[src/rtl/parity_serial_rx.sv]
// parity_serial_rx: receiver for the 8-bit parity link.
// Frame format: 1 start, 8 data (LSB first), 1 parity, 1 stop.
// The receiver samples at bit centres, checks parity and framing, emits the
// byte with a one-cycle valid strobe and keeps sticky status on RGB0.
module parity_serial_rx #(
    parameter int CLKS_PER_BIT = 16,
    parameter int ODD_PARITY   = 0
) (
    input  logic       clk,
    input  logic       rst_n,
    input  logic       rx,
    input  logic       clr,
    output logic [7:0] data,
    output logic       data_valid,
    output logic       parity_err,
    output logic       frame_err,
    output logic       busy,
    output logic [2:0] RGB0
);

    // Counter wide enough to reach CLKS_PER_BIT-1.
    localparam int CW = (CLKS_PER_BIT > 2) ? $clog2(CLKS_PER_BIT) : 1;

    // Terminal counts: half a bit to reach the start-bit centre, then a
    // full bit between successive centres.
    localparam logic [CW-1:0] HALF_M1 = CW'(CLKS_PER_BIT / 2 - 1);
    localparam logic [CW-1:0] FULL_M1 = CW'(CLKS_PER_BIT - 1);

    // Expected XOR of data bits and parity bit for a clean frame.
    localparam logic ODD_BIT = (ODD_PARITY != 0);

    typedef enum logic [2:0] {
        IDLE   = 3'd0,
        START  = 3'd1,
        DATA   = 3'd2,
        PARITY = 3'd3,
        STOP   = 3'd4
    } state_t;

    state_t          state, state_n;
    logic [CW-1:0]   cnt, cnt_n;
    logic [2:0]      bit_idx, bit_idx_n;
    logic [7:0]      shreg, shreg_n;
    logic            pbit, pbit_n;
    logic [7:0]      data_n;
    logic            parity_err_n;
    logic            frame_err_n;
    logic            data_valid_n;

    // Two-flop synchroniser; rxs is the only view of the line used below.
    logic rx_s1;
    logic rxs;

    // Synchronise the asynchronous serial line; idle level is high.
    always_ff @(posedge clk or negedge rst_n) begin
        if (!rst_n) begin
            rx_s1 <= 1'b1;
            rxs   <= 1'b1;
        end else begin
            rx_s1 <= rx;
            rxs   <= rx_s1;
        end
    end

    // Register FSM state, bit timing and the result registers.
    always_ff @(posedge clk or negedge rst_n) begin
        if (!rst_n) begin
            state      <= IDLE;
            cnt        <= '0;
            bit_idx    <= '0;
            shreg      <= '0;
            pbit       <= 1'b0;
            data       <= 8'h00;
            parity_err <= 1'b0;
            frame_err  <= 1'b0;
            data_valid <= 1'b0;
            busy       <= 1'b0;
        end else begin
            state      <= state_n;
            cnt        <= cnt_n;
            bit_idx    <= bit_idx_n;
            shreg      <= shreg_n;
            pbit       <= pbit_n;
            data       <= data_n;
            parity_err <= parity_err_n;
            frame_err  <= frame_err_n;
            data_valid <= data_valid_n;
            busy       <= (state_n != IDLE);
        end
    end

    // Next-state and datapath: each state waits for its bit centre, samples
    // rxs once, then rearms the counter for the next bit.
    always_comb begin
        state_n      = state;
        cnt_n        = cnt + 1'b1;
        bit_idx_n    = bit_idx;
        shreg_n      = shreg;
        pbit_n       = pbit;
        data_n       = data;
        parity_err_n = parity_err;
        frame_err_n  = frame_err;
        data_valid_n = 1'b0;

        case (state)
            IDLE: begin
                cnt_n     = '0;
                bit_idx_n = '0;
                if (!rxs) begin
                    state_n = START;
                end
            end

            START: begin
                // A high line at the start-bit centre was only a glitch.
                if (cnt == HALF_M1) begin
                    cnt_n   = '0;
                    state_n = rxs ? IDLE : DATA;
                end
            end

            DATA: begin
                if (cnt == FULL_M1) begin
                    cnt_n   = '0;
                    shreg_n = {rxs, shreg[7:1]};
                    if (bit_idx == 3'd7) begin
                        state_n = PARITY;
                    end else begin
                        bit_idx_n = bit_idx + 3'd1;
                    end
                end
            end

            PARITY: begin
                if (cnt == FULL_M1) begin
                    cnt_n   = '0;
                    pbit_n  = rxs;
                    state_n = STOP;
                end
            end

            STOP: begin
                // Results are published even on errors; the flags qualify data.
                if (cnt == FULL_M1) begin
                    cnt_n        = '0;
                    state_n      = IDLE;
                    data_n       = shreg;
                    parity_err_n = ((^shreg) ^ pbit) != ODD_BIT;
                    frame_err_n  = ~rxs;
                    data_valid_n = 1'b1;
                end
            end

            default: begin
                state_n = IDLE;
                cnt_n   = '0;
            end
        endcase
    end

    // Sticky status LED; a clear in the same cycle as a strobe wins.
    always_ff @(posedge clk or negedge rst_n) begin
        if (!rst_n) begin
            RGB0 <= 3'b000;
        end else if (clr) begin
            RGB0 <= 3'b000;
        end else if (data_valid) begin
            RGB0[0] <= RGB0[0] | (~parity_err & ~frame_err);
            RGB0[1] <= RGB0[1] | parity_err;
            RGB0[2] <= RGB0[2] | frame_err;
        end
    end

endmodule
[config.mk]
export PLATFORM = ihp-sg13g2
export DESIGN_NAME = parity_serial_rx
export DESIGN_NICKNAME = d
export VERILOG_FILES = /design/src/rtl/parity_serial_rx.sv
export SDC_FILE = /design/constraint.sdc
export NUM_CORES = 1
export LEC_CHECK = 0
export ABC_AREA = 1
export BUFFER_PORTS_ARGS = -buffer_cell sg13g2_buf_2
export CORE_UTILIZATION = 56
export DETAILED_ROUTE_END_ITERATION = 8
export PLACE_DENSITY = 0.8
export RECOVER_POWER = 50
export REMOVE_ABC_BUFFERS = 1
export SKIP_CTS_REPAIR_TIMING = 1
export SLEW_MARGIN = 15
export SYNTH_ARGS = -nofsm -noshare
export SYNTH_HDL_FRONTEND = slang
export SYNTH_SLANG_ARGS = --single-unit
[constraint.sdc]
create_clock -name clk -period 1.2 [get_ports clk]
set_input_delay 0.12 -clock clk [delete_from_list [all_inputs] [get_ports clk]]
set_output_delay 0.12 -clock clk [all_outputs]
set_load 0.05 [all_outputs]
# Word level (Yosys, flattened, before mapping)
# Cells that the tools add are included.
[op_classes] n_mux=18 reduce_logical=10 n_addsub=2 n_eq_ne=9 n_bitwise=8
[ops] op="two-way mux 3 bit" count=10
[ops] op="one-hot mux 3 bit (5 select lines)" count=1
[ops] op="two-way mux 4 bit" count=2
[ops] op="one-hot mux 4 bit (2 select lines)" count=1
[ops] op="parity 8 bit" count=1
[ops] op="== test 3 x 2 -> 1 bit, second input constant" count=2
[ops] op="== test 3 bit, second input constant" count=2
[ops] op="one-hot mux 3 bit (2 select lines)" count=1
[ops] op="AND reduction 2 bit" count=3
[ops] op="adder 4 x 1 -> 4 bit, second input constant" count=1
[ops] op="== test 4 x 3 -> 1 bit, second input constant" count=1
[ops] op="== test 4 bit, second input constant" count=1
[ops] op="!= test 2 bit, second input constant" count=2
[ops] op="nonzero test 2 bit" count=2
[ops] op="adder 3 x 1 -> 3 bit, second input constant" count=1
[ops] op="== test 3 x 1 -> 1 bit, second input constant" count=1
[ops] op="zero test 3 bit" count=1
[ops] op="NOT 1 bit" count=3
[ops] op="OR 1 bit" count=3
[ops] op="AND reduction 3 bit" count=1
[ops] op="nonzero test 3 bit" count=1
[ops] op="OR reduction 3 bit" count=1
[ops] op="two-way mux 1 bit" count=2
[ops] op="two-way mux 2 bit" count=1
[ops] op="other kinds (2)" count=2
[totals] output_inout_bits=15 register_bits=36 in_bits=4

# Longest topological paths before layout
# Gate-level depths: netlist of run 1.
[depth] depth_word=5 mapped_depth=11 mapped_depth_nobuf=11

# Least setup slack after synthesis of run 1
# Ideal clock, no wire load.
[synth_path] kind="flip-flop to flip-flop" from="register cnt[0]" to="register data[5]" period_less_slack_ns=0.951 path_slack_ns=0.249 t_arrival_ns=0.828 stages_incl_launch_ff=8 path_cell_list="dfrbpq_1 nand2_2 nor3_2 inv_2 nor2_2 buf_8 nor2_1 a21oi_2"
[synth_between] elab_chain_len=2
[synth_rtl] element="from (decl)" line_no="41" rtl="logic [CW-1:0] cnt, cnt_n;"
[synth_rtl] element="from (signal assigned)" line_no="80" rtl="cnt <= cnt_n;"
[synth_rtl] element="== test 4 bit" line_no="144" rtl="if (cnt == FULL_M1) begin"
[synth_rtl] element="AND reduction 2 bit (no line)"
[synth_rtl] element="to (signal assigned)" line_no="84" rtl="data <= data_n;"
[synth_rtl] element="to (decl)" line_no="13" rtl="output logic [7:0] data,"
# Every way passes these cells.
# A chain may end at the register's enable or synchronous reset.

# Final worst setup path of run 1
[layout_path] from="register cnt[0]" to="register data[0]"
# Same word-level chain as after synthesis.

==> out/metrics.yaml, run 1 <==
grt_overflow_total: 0
port_buffers: 18
grt_pass1_wl_um: 7240
slew_headroom_pct: 89.0
crit_required_ns: 1.30
taps: 0
r2r_end: "data[0]"
synth_cell_types: 18
dieArea_um2: 11300
vias: 1195
setup_tns_ns: 0
synth_area_per_cell_um2: 17.2
routabilityCongestion: 0.455
ios: 19
worstPathArrival_ns: 1.20
track_usage_pct: 6.13
crit_family: "simple AND/OR/NAND/NOR gates"
cp_cell_sequence: "nand2_2 -> nor3_2 -> inv_2 -> nor2_2 -> buf_1 -> mux2_1"
cellPowerDensity_nw_per_um2: 822
end_kind: "flop"
slowest_delay_ns: 0.21
cts_max_path_buffers: 2
yosys.area_share.simple_pct: 18.6
rsz0062_at_grt: "no"
fin_skew_ns: 0.00531
synth_compound_area_share_pct: 10.2
reg2reg_from: "cnt[0]"
fin_total_pwr_w: 0.00267
critPathKind: "flop to flop"
yosys-mux-area-fraction_pct: 1.27
synth_xor_area_share_pct: 2.03
core_um2: 4830
outcome: "completed"
synth_cells: 166
rows: 18
cap_violations: 0
finalCritPeriodShare_pct: 91.3
antenna_found_initial: 0
start_util_pct: 59.2
drive_gt1_share_pct: 16.7
cp-start-kind: "flop"
min_path_cells: 2
min_from: "clr"
period_needed_ns: 1.10
postRouteAntennaNets: 0
root_buffer: "buf_4"
cts_tree: "done"
dieHeight_um: 106
worstMarginPinSlew_ns: 0.277
hold_viol: 0
routed_wl_um: 4430
dp_hpwl_um: 3420
htreeDepth: 3
viasPerCell: 5.69
post_drt_wl_per_cell_um: 21.1
drt-initial-drc-count: 89
leakage_nw: 115
cp.depth: 6
grt_max_degree: 9
critPathSlowestCell: "dfrbpq_1"
rrSetupSlack_ns: 0.10
cts_sinks: 36
hold_path_class: "input pin to flop"
fin_nets: 212
drc: 0
ys_ff_latch: 36
die_x_um: 106
numCtsBuffers: 9
clkTransAtPathRegs_ns: 0.04
worst-path-buf-inv: 2
drv_fanout: 0
areaGrowthSynthToFinish_pct: 13.7
worst_r2r_path_depth: 6
grt_pass1_vias: 1198
yosysSeqAreaShare_pct: 61.6
yosysWarnings: 1
syn_area_um2: 2860
finalSetupViolations: 0
num-fill-cells: 240
insertion_delay_ns: 0.22
first_pass_iters: 4
ir_drop_mv: 10.7
cp_max_fo: 4
max_freq_mhz: 913
antennaDiodeCount: 0
synth_comb_area_leader: "simple AND/OR/NAND/NOR gates"
holdPathEnd: "RGB0[2]"
slew_viol_final: 0
[synthesized netlist by cell type]
library cell | count | share of area (%)
inv_2 | 2 | 0.51
nor2_1 | 20 | 5.1
nand3_1 | 8 | 2.5
xor2_1 | 1 | 0.51
o21ai_1 | 14 | 4.4
nand2_1 | 28 | 7.1
nand2_2 | 2 | 0.76
inv_1 | 23 | 4.4
a21oi_2 | 2 | 1.0
xnor2_1 | 3 | 1.5
mux2_1 | 2 | 1.3
nor2_2 | 2 | 0.76
nor3_1 | 4 | 1.3
dfrbpq_1 | 36 | 62
nor3_2 | 2 | 1.1
buf_8 | 1 | 0.82
buf_4 | 1 | 0.51
a21oi_1 | 15 | 4.8
[layer usage]
metal,routed length (µm),vias to the layer above,global-route usage (%)
Metal4,113,0,0.0434
Metal1,-,647,-
Metal3,1730,20,8.24
Metal2,2580,528,17.4
Metal5,0,-,0
[where the power goes]
part / internal, W / switching, W
Sequential: 0.00178 / 0.0000506
Clock: 0.000284 / 0.000267
Combinational: 0.0000919 / 0.000200
[area by class of cell]
cell class	count	area, µm²	share of cell area [%]
clock buffers	9	131	4.02
repair buffers	33	278	8.53
flip-flops and latches	36	1760	54.2
clock inverters	4	21.8	0.669
inverters	25	140	4.29
multi-input cells	103	920	28.3
[cell families (layout without fill, tap and decap cells)]
group,Yosys count,after routing
DFF,36,36
AOI/OAI and AO/OA,31,31
muxes,2,2
xor gates and xnor gates,4,4
buffers and inverters,27,71
and+or+nand+nor,66,66
[sequential cells by signal, indices dropped and copies added, names as in the netlist]
| signal | count |
|---|---|
| RGB0 | 3 |
| parity_err | 1 |
| data_valid | 1 |
| frame_err | 1 |
| pbit | 1 |
| data | 8 |
| busy | 1 |
| bit_idx | 3 |
| state | 3 |
| rx_s1 | 1 |
| rxs | 1 |
| shreg | 8 |
| cnt | 4 |
[placed cells by master, fill, tap and decap left out, types with 2 or more instances in the layout]
cell | synthesis | final
inv_1 | 23 | 27
buf_1 | 0 | 16
buf_2 | 0 | 16
dfrbpq_1 | 36 | 36
o21ai_1 | 14 | 14
buf_4 | 1 | 9
mux2_1 | 2 | 2
a21oi_1 | 15 | 15
a21oi_2 | 2 | 2
nand2_1 | 28 | 28
nand2_2 | 2 | 2
nor2_1 | 20 | 20
xnor2_1 | 3 | 3
nand3_1 | 8 | 8
nor2_2 | 2 | 2
inv_2 | 2 | 2
nor3_2 | 2 | 2
nor3_1 | 4 | 4
[through the flow]
stage / std cells / setup slack, ns / area, µm² / hold slack, ns / utilization (%)
after floorplan: 164 / 0.179 / 2820 / 0.171 / -
after global placement: 194 / 0.181 / 3080 / 0.186 / 63.6
after detailed placement: 194 / 0.0801 / 3080 / 0.192 / 63.6
after CTS: 207 / 0.0650 / 3230 / 0.00120 / 66.8
after global routing: 210 / 0.00968 / 3250 / 0.0192 / 67.3
final: 210 / 0.104 / 3250 / 0.0341 / 67.3
[how the worst max path moves through the flow]
stage	from	endpoint	slack, ns
3_5_place_dp	cnt[0]	data[7]	0.08
5_1_grt	cnt[0]	shreg[0]	0.01
6_report	cnt[0]	data[0]	0.10
2_1_floorplan	cnt[0]	bit_idx[1]	0.18
4_1_cts	cnt[0]	data[7]	0.07
3_3_place_gp	cnt[0]	data[7]	0.18
No activity file was read; power rests on OpenSTA's default activity.
==> inputs of run 2 (changes only) <==
--- a/config.mk
+++ b/config.mk
@@ -9,7 +9,7 @@
 export BUFFER_PORTS_ARGS = -buffer_cell sg13g2_buf_2
 export CORE_UTILIZATION = 56
 export DETAILED_ROUTE_END_ITERATION = 8
-export PLACE_DENSITY = 0.8
+export PLACE_DENSITY = 0.84
 export RECOVER_POWER = 50
 export REMOVE_ABC_BUFFERS = 1
 export SKIP_CTS_REPAIR_TIMING = 1
==> run 2 against run 1 <==
Compared with the run above:
- sequential power barely moved
- final cell count fell by 1.9%
- die area did not move
- combinational power fell by 5%
- non-clock buffer count fell by 4
- global-route usage fell by 0.37 points
- core utilization fell by 0.56 points
- clock power fell by 1%
- clock skew fell by 0.0019 ns
==> out/metrics.yaml, run 2 (same netlist as run 1, synthesis figures left out) <==
r2r_end: "data[0]"
track_usage_pct: 5.77  # -0.37 points
cts_tree: "done"
reg2reg_from: "cnt[0]"
viasPerCell: 5.73  # +0.66%
vias: 1180  # -1.3%
placed_area_um2: 3070  # -0.24%
antenna_found_initial: 0  # unchanged
slew_viol_final: 0  # unchanged
post_drt_wl_per_cell_um: 20.4  # -3.4%
cts_sinks: 36  # unchanged
die_x_um: 106  # unchanged
critPathLaunch: "cnt[0]"
critPathKind: "flop to flop"
dp_hpwl_um: 3320  # -2.9%
finalCritPeriodShare_pct: 90.8  # -0.48 points
fin_util_pct: 66.7  # -0.56 points
cp_cell_sequence: "nand2_2 -> nor3_2 -> inv_2 -> nor2_2 -> buf_2 -> mux2_1"
hold_path_class: "input pin to flop"
clkTransAtPathRegs_ns: 0.04  # about the same
port_buffers: 18  # unchanged
ios: 19  # unchanged
dieHeight_um: 106  # unchanged
slew_headroom_pct: 90.4  # +1.4 points
antennaDiodeCount: 0  # unchanged
period_needed_ns: 1.09  # -0.00575 ns
areaGrowthSynthToFinish_pct: 12.7
ir_drop_mv: 3.08  # -71%
rrSetupSlack_ns: 0.11  # about the same
worstPathArrival_ns: 1.19  # about the same
drive_gt1_share_pct: 17.5  # +0.81 points
fin_skew_ns: 0.00342  # -0.00189 ns
final_area_um2: 3230  # -0.84%
cellPowerDensity_nw_per_um2: 822  # +0.10%
drc: 0  # unchanged
worst_r2r_path_depth: 6  # unchanged
cap_violations: 0  # unchanged
rsz0062_at_grt: "no"
grt_overflow_total: 0  # unchanged
cp-start-kind: "flop"
finalSetupViolations: 0  # unchanged
leakage_nw: 115  # about the same
core_um2: 4830  # unchanged
root_buffer: "buf_4"
dieArea_um2: 11300  # unchanged
worstMarginPinSlew_ns: 0.241  # -0.0361 ns
grt_pass1_vias: 1154  # -3.7%
routed_wl_um: 4200  # -5.3%
final_cell_mix: "dfrbpq_1, nand2_1, inv_1"
crit_end: "data[0]"
drt-initial-drc-count: 99  # +11%
drv_fanout: 0  # unchanged
cts_max_path_buffers: 2  # unchanged
numCtsBuffers: 9  # unchanged
htreeDepth: 3  # unchanged
whs_ns: 0.0386  # +0.00455 ns
grt_max_degree: 9  # unchanged
layout_commonest_cell: "dfrbpq_1"
start_util_pct: 59.2  # unchanged
end_kind: "flop"
grt_pass1_wl_um: 6970  # -3.8%
taps: 0  # unchanged
outcome: "completed"
max_freq_mhz: 917  # +0.53%
cp_max_fo: 7  # +3
slowest_delay_ns: 0.20  # about the same
first_pass_iters: 4  # unchanged
hold_viol: 0  # unchanged
rows: 18  # unchanged
critPathSlowestCell: "dfrbpq_1"
crit_required_ns: 1.30  # about the same
setup_tns_ns: 0  # unchanged
routabilityCongestion: 0.467  # +2.7%
insertion_delay_ns: 0.21  # about the same
reg_top3: "data x8, shreg x8, cnt x4"
fin_nets: 208  # -1.9%
postRouteAntennaNets: 0  # unchanged
==> run 2: cell types whose count changed in the layout (fill, tap and decap cells not counted) <==
| cell | change |
|---|---|
| buf_1 | -5 |
| buf_2 | +1 |
==> run 2: report_power, final <==
part | switching (W) | internal [W] | total (W)
logic | 0.000187 | 0.0000912 | 0.000278
clock network | 0.000259 | 0.000284 | 0.000543
registers | 0.0000520 | 0.00178 | 0.00183
total | 0.000498 | 0.00216 | 0.00265
==> run 2: worst min-delay path by stage <==
| stage | startpoint | cells past startpoint | to |
|---|---|---|---|
| 3_5_place_dp | rx_s1 | 0 | rxs |
| 3_3_place_gp | rx_s1 | 0 | rxs |
| 6_report | clr | 2 | RGB0[1] |
| 5_1_grt | clr | 2 | RGB0[2] |
| 2_1_floorplan | rx | 1 | rx_s1 |
| 4_1_cts | rx | 2 | rx_s1 |
==> run 2: layer usage <==
metal   up-vias  track usage (%)  wire length, µm
Metal5        -                0                0
Metal3       27             8.60             1700
Metal2      517             15.3             2380
Metal1      636                -                -
Metal4        0                0              112
==> run 2: layout make-up <==
cell class	instances	area [µm²]
Multi-Input combinational cell	103	920
Timing Repair Buffer	29	250
Clock buffer	9	131
Sequential cell	36	1760
Fill cell	248	1610
Inverter	25	140
Clock inverter	4	21.8
==> run 2: critical path, delay by kind of cell (launching register included) <==
family	cells	cell delay, ns
mux	1	0.17
buf+inv	2	0.22
simple gates	3	0.38
flops	1	0.20
==> run 2: per-stage QoR <==
stage	total power (W)	setup WS, ns	cells
detailed placement	0.00213	0.137	192
global placement	0.00211	0.174	192
CTS	0.00268	0.126	205
finish	0.00265	0.110	206
global route	0.00277	0.0131	206
floorplan	0.00204	0.179	164
==> inputs of run 3 (changes only) <==
==> constraint.sdc (replaced) <==
create_clock -name clk -period 1.2 [get_ports clk]
set_input_delay 0.24 -clock clk [delete_from_list [all_inputs] [get_ports clk]]
set_output_delay 0.24 -clock clk [all_outputs]
set_load 0.05 [all_outputs]
==> run 3 against run 2 <==
Compared with the run above:
- cell area grew 0.56%
- via count grew 1.0%
- count of clock-buffer cells in the layout did not move
- clock skew grew 0.0020 ns
- critical path type unchanged
- sequential share of layout area decreased by 0.31 points
- power rose by 0.49%
- final cell count up 0.97%
- fmax fell by 0.71%
- largest cell class unchanged
==> out/metrics.yaml, run 3 (same netlist as run 1, synthesis figures left out) <==
outcome: "completed"
cts_tree: "done"
cp_cell_sequence: "inv_2 -> nand2_1 -> nor2_1 -> nand2_2 -> buf_1 -> o21ai_1"
antenna_found_initial: 0  # unchanged
die_x_um: 106  # unchanged
port_buffers: 18  # unchanged
drc: 0  # unchanged
areaGrowthSynthToFinish_pct: 13.4
dieArea_um2: 11300  # unchanged
layout_setup_ws_ns: 0.102  # -0.00781 ns
crit_required_ns: 1.28  # -0.02 ns
crit_family: "simple AND/OR/NAND/NOR gates"
slowest_delay_ns: 0.20  # about the same
htreeDepth: 3  # unchanged
drv_fanout: 0  # unchanged
worstMarginPinSlew_ns: 0.262  # +0.0218 ns
cts_sinks: 36  # unchanged
register_area_um2: 1760  # unchanged
insertion_delay_ns: 0.22  # about the same
drive_gt1_share_pct: 16.8  # -0.65 points
leakage_nw: 116  # +1.1%
end_kind: "flop"
grt_overflow_total: 0  # unchanged
hold_viol: 0  # unchanged
vias: 1192  # +1.0%
post_drt_wl_per_cell_um: 20.7  # +1.8%
ios: 19  # unchanged
dp_hpwl_um: 3380  # +1.8%
p_sw_w: 0.000512  # +2.9%
setup_tns_ns: 0  # unchanged
drt-initial-drc-count: 146  # +47%
cp-start-kind: "flop"
core_um2: 4830  # unchanged
layout_commonest_cell: "dfrbpq_1"
routed_wl_um: 4310  # +2.8%
root_buffer: "buf_4"
cp_max_fo: 8  # +1
max_freq_mhz: 911  # -0.71%
critPathKind: "flop to flop"
first_pass_iters: 4  # unchanged
seqPwrFrac_pct: 68.7  # -0.3 points
rsz0062_at_grt: "no"
viasPerCell: 5.73  # about the same
final_cell_mix: "dfrbpq_1, nand2_1, inv_1"
worst-path-buf-inv: 2  # unchanged
postRouteAntennaNets: 0  # unchanged
fin_skew_ns: 0.00539  # +0.00197 ns
final_area_um2: 3240  # +0.56%
numCtsBuffers: 9  # unchanged
period_needed_ns: 1.10  # +0.00781 ns
worstPathArrival_ns: 1.18  # about the same
track_usage_pct: 5.84  # +0.075 points
reg_top3: "data x8, shreg x8, cnt x4"
grt_pass1_wl_um: 6930  # -0.52%
multi_input_area_um2: 920  # unchanged
placed_area_um2: 3080  # +0.47%
ir_drop_mv: 5.44  # +77%
slew_headroom_pct: 89.5  # -0.87 points
routabilityCongestion: 0.467  # -0.17%
grt_pass1_vias: 1178  # +2.1%
finalSetupViolations: 0  # unchanged
grt_max_degree: 9  # unchanged
critPathSlowestCell: "dfrbpq_1"
cellPowerDensity_nw_per_um2: 822  # about the same
pre_cts_ws_ns: 0.109  # -0.0278 ns
rows: 18  # unchanged
antennaDiodeCount: 0  # unchanged
fin_nets: 210  # +0.96%
combPwrFrac_pct: 10.7  # +0.2 points
intPower_w: 0.00215  # about the same
finalCritPeriodShare_pct: 91.5  # +0.65 points
cap_violations: 0  # unchanged
clkTransAtPathRegs_ns: 0.04  # about the same
slew_viol_final: 0  # unchanged
cts_max_path_buffers: 2  # unchanged
start_util_pct: 59.2  # unchanged
clkPwrFrac_pct: 20.6  # about the same
whs_ns: 0.130  # +0.0915 ns
dieHeight_um: 106  # unchanged
switching_share_pct: 19.2  # +0.44 points
num-fill-cells: 232  # -6.5%
taps: 0  # unchanged
hold_path_class: "input pin to flop"
-- run 3: worst register-to-register path, stage delays in order (launching register included) --
cell and delay (ns):
dfrbpq_1 0.20, inv_2 0.04, nand2_1 0.10, nor2_1 0.19, nand2_2 0.16, buf_1 0.18, o21ai_1 0.11
-- run 3: final cells by class --
type | instances | share of cell area, %
flip-flops and latches | 36 | 54.4
multi-input cells | 103 | 28.4
repair buffers | 31 | 8.28
inverters | 25 | 4.31
clock buffers | 9 | 4.03
clock inverters | 4 | 0.671
-- run 3: path summary, 6_finish.rpt --
path                                from         end  slack, ns  depth (start not counted)
min in group asynchronous          rst_n  data_valid       0.31                          1
worst max-delay path            state[2]    shreg[6]       0.10                          6
max in group asynchronous          rst_n     data[1]       0.60                          2
worst max register to register  state[2]    shreg[6]       0.10                          6
worst min-delay path                  rx       rx_s1       0.13                          2
worst min register to register     rx_s1         rxs       0.20                          0
-- run 3: routing by layer --
layer	vias up	track usage, %	routed length, µm
Metal5	-	0	0
Metal4	0	0.0868	133
Metal3	31	7.81	1660
Metal2	517	16.6	2520
Metal1	644	-	-
-- run 3: stage by stage --
step | power [W] | std cells | utilization, %
after floorplan | 0.00204 | 164 | -
after global placement | 0.00211 | 193 | 63.8
after detailed placement | 0.00214 | 193 | 63.8
after CTS | 0.00269 | 206 | 66.9
after global routing | 0.00278 | 208 | 67.1
final | 0.00267 | 208 | 67.1
-- run 3: power groups by stage --
stage               logic [W]  clock network [W]  registers [W]
detailed placement   0.000289                  0        0.00185
floorplan            0.000174                  0        0.00186
finish               0.000285           0.000550        0.00183
global placement     0.000271                  0        0.00184
global route         0.000330           0.000613        0.00184
CTS                  0.000291           0.000569        0.00183
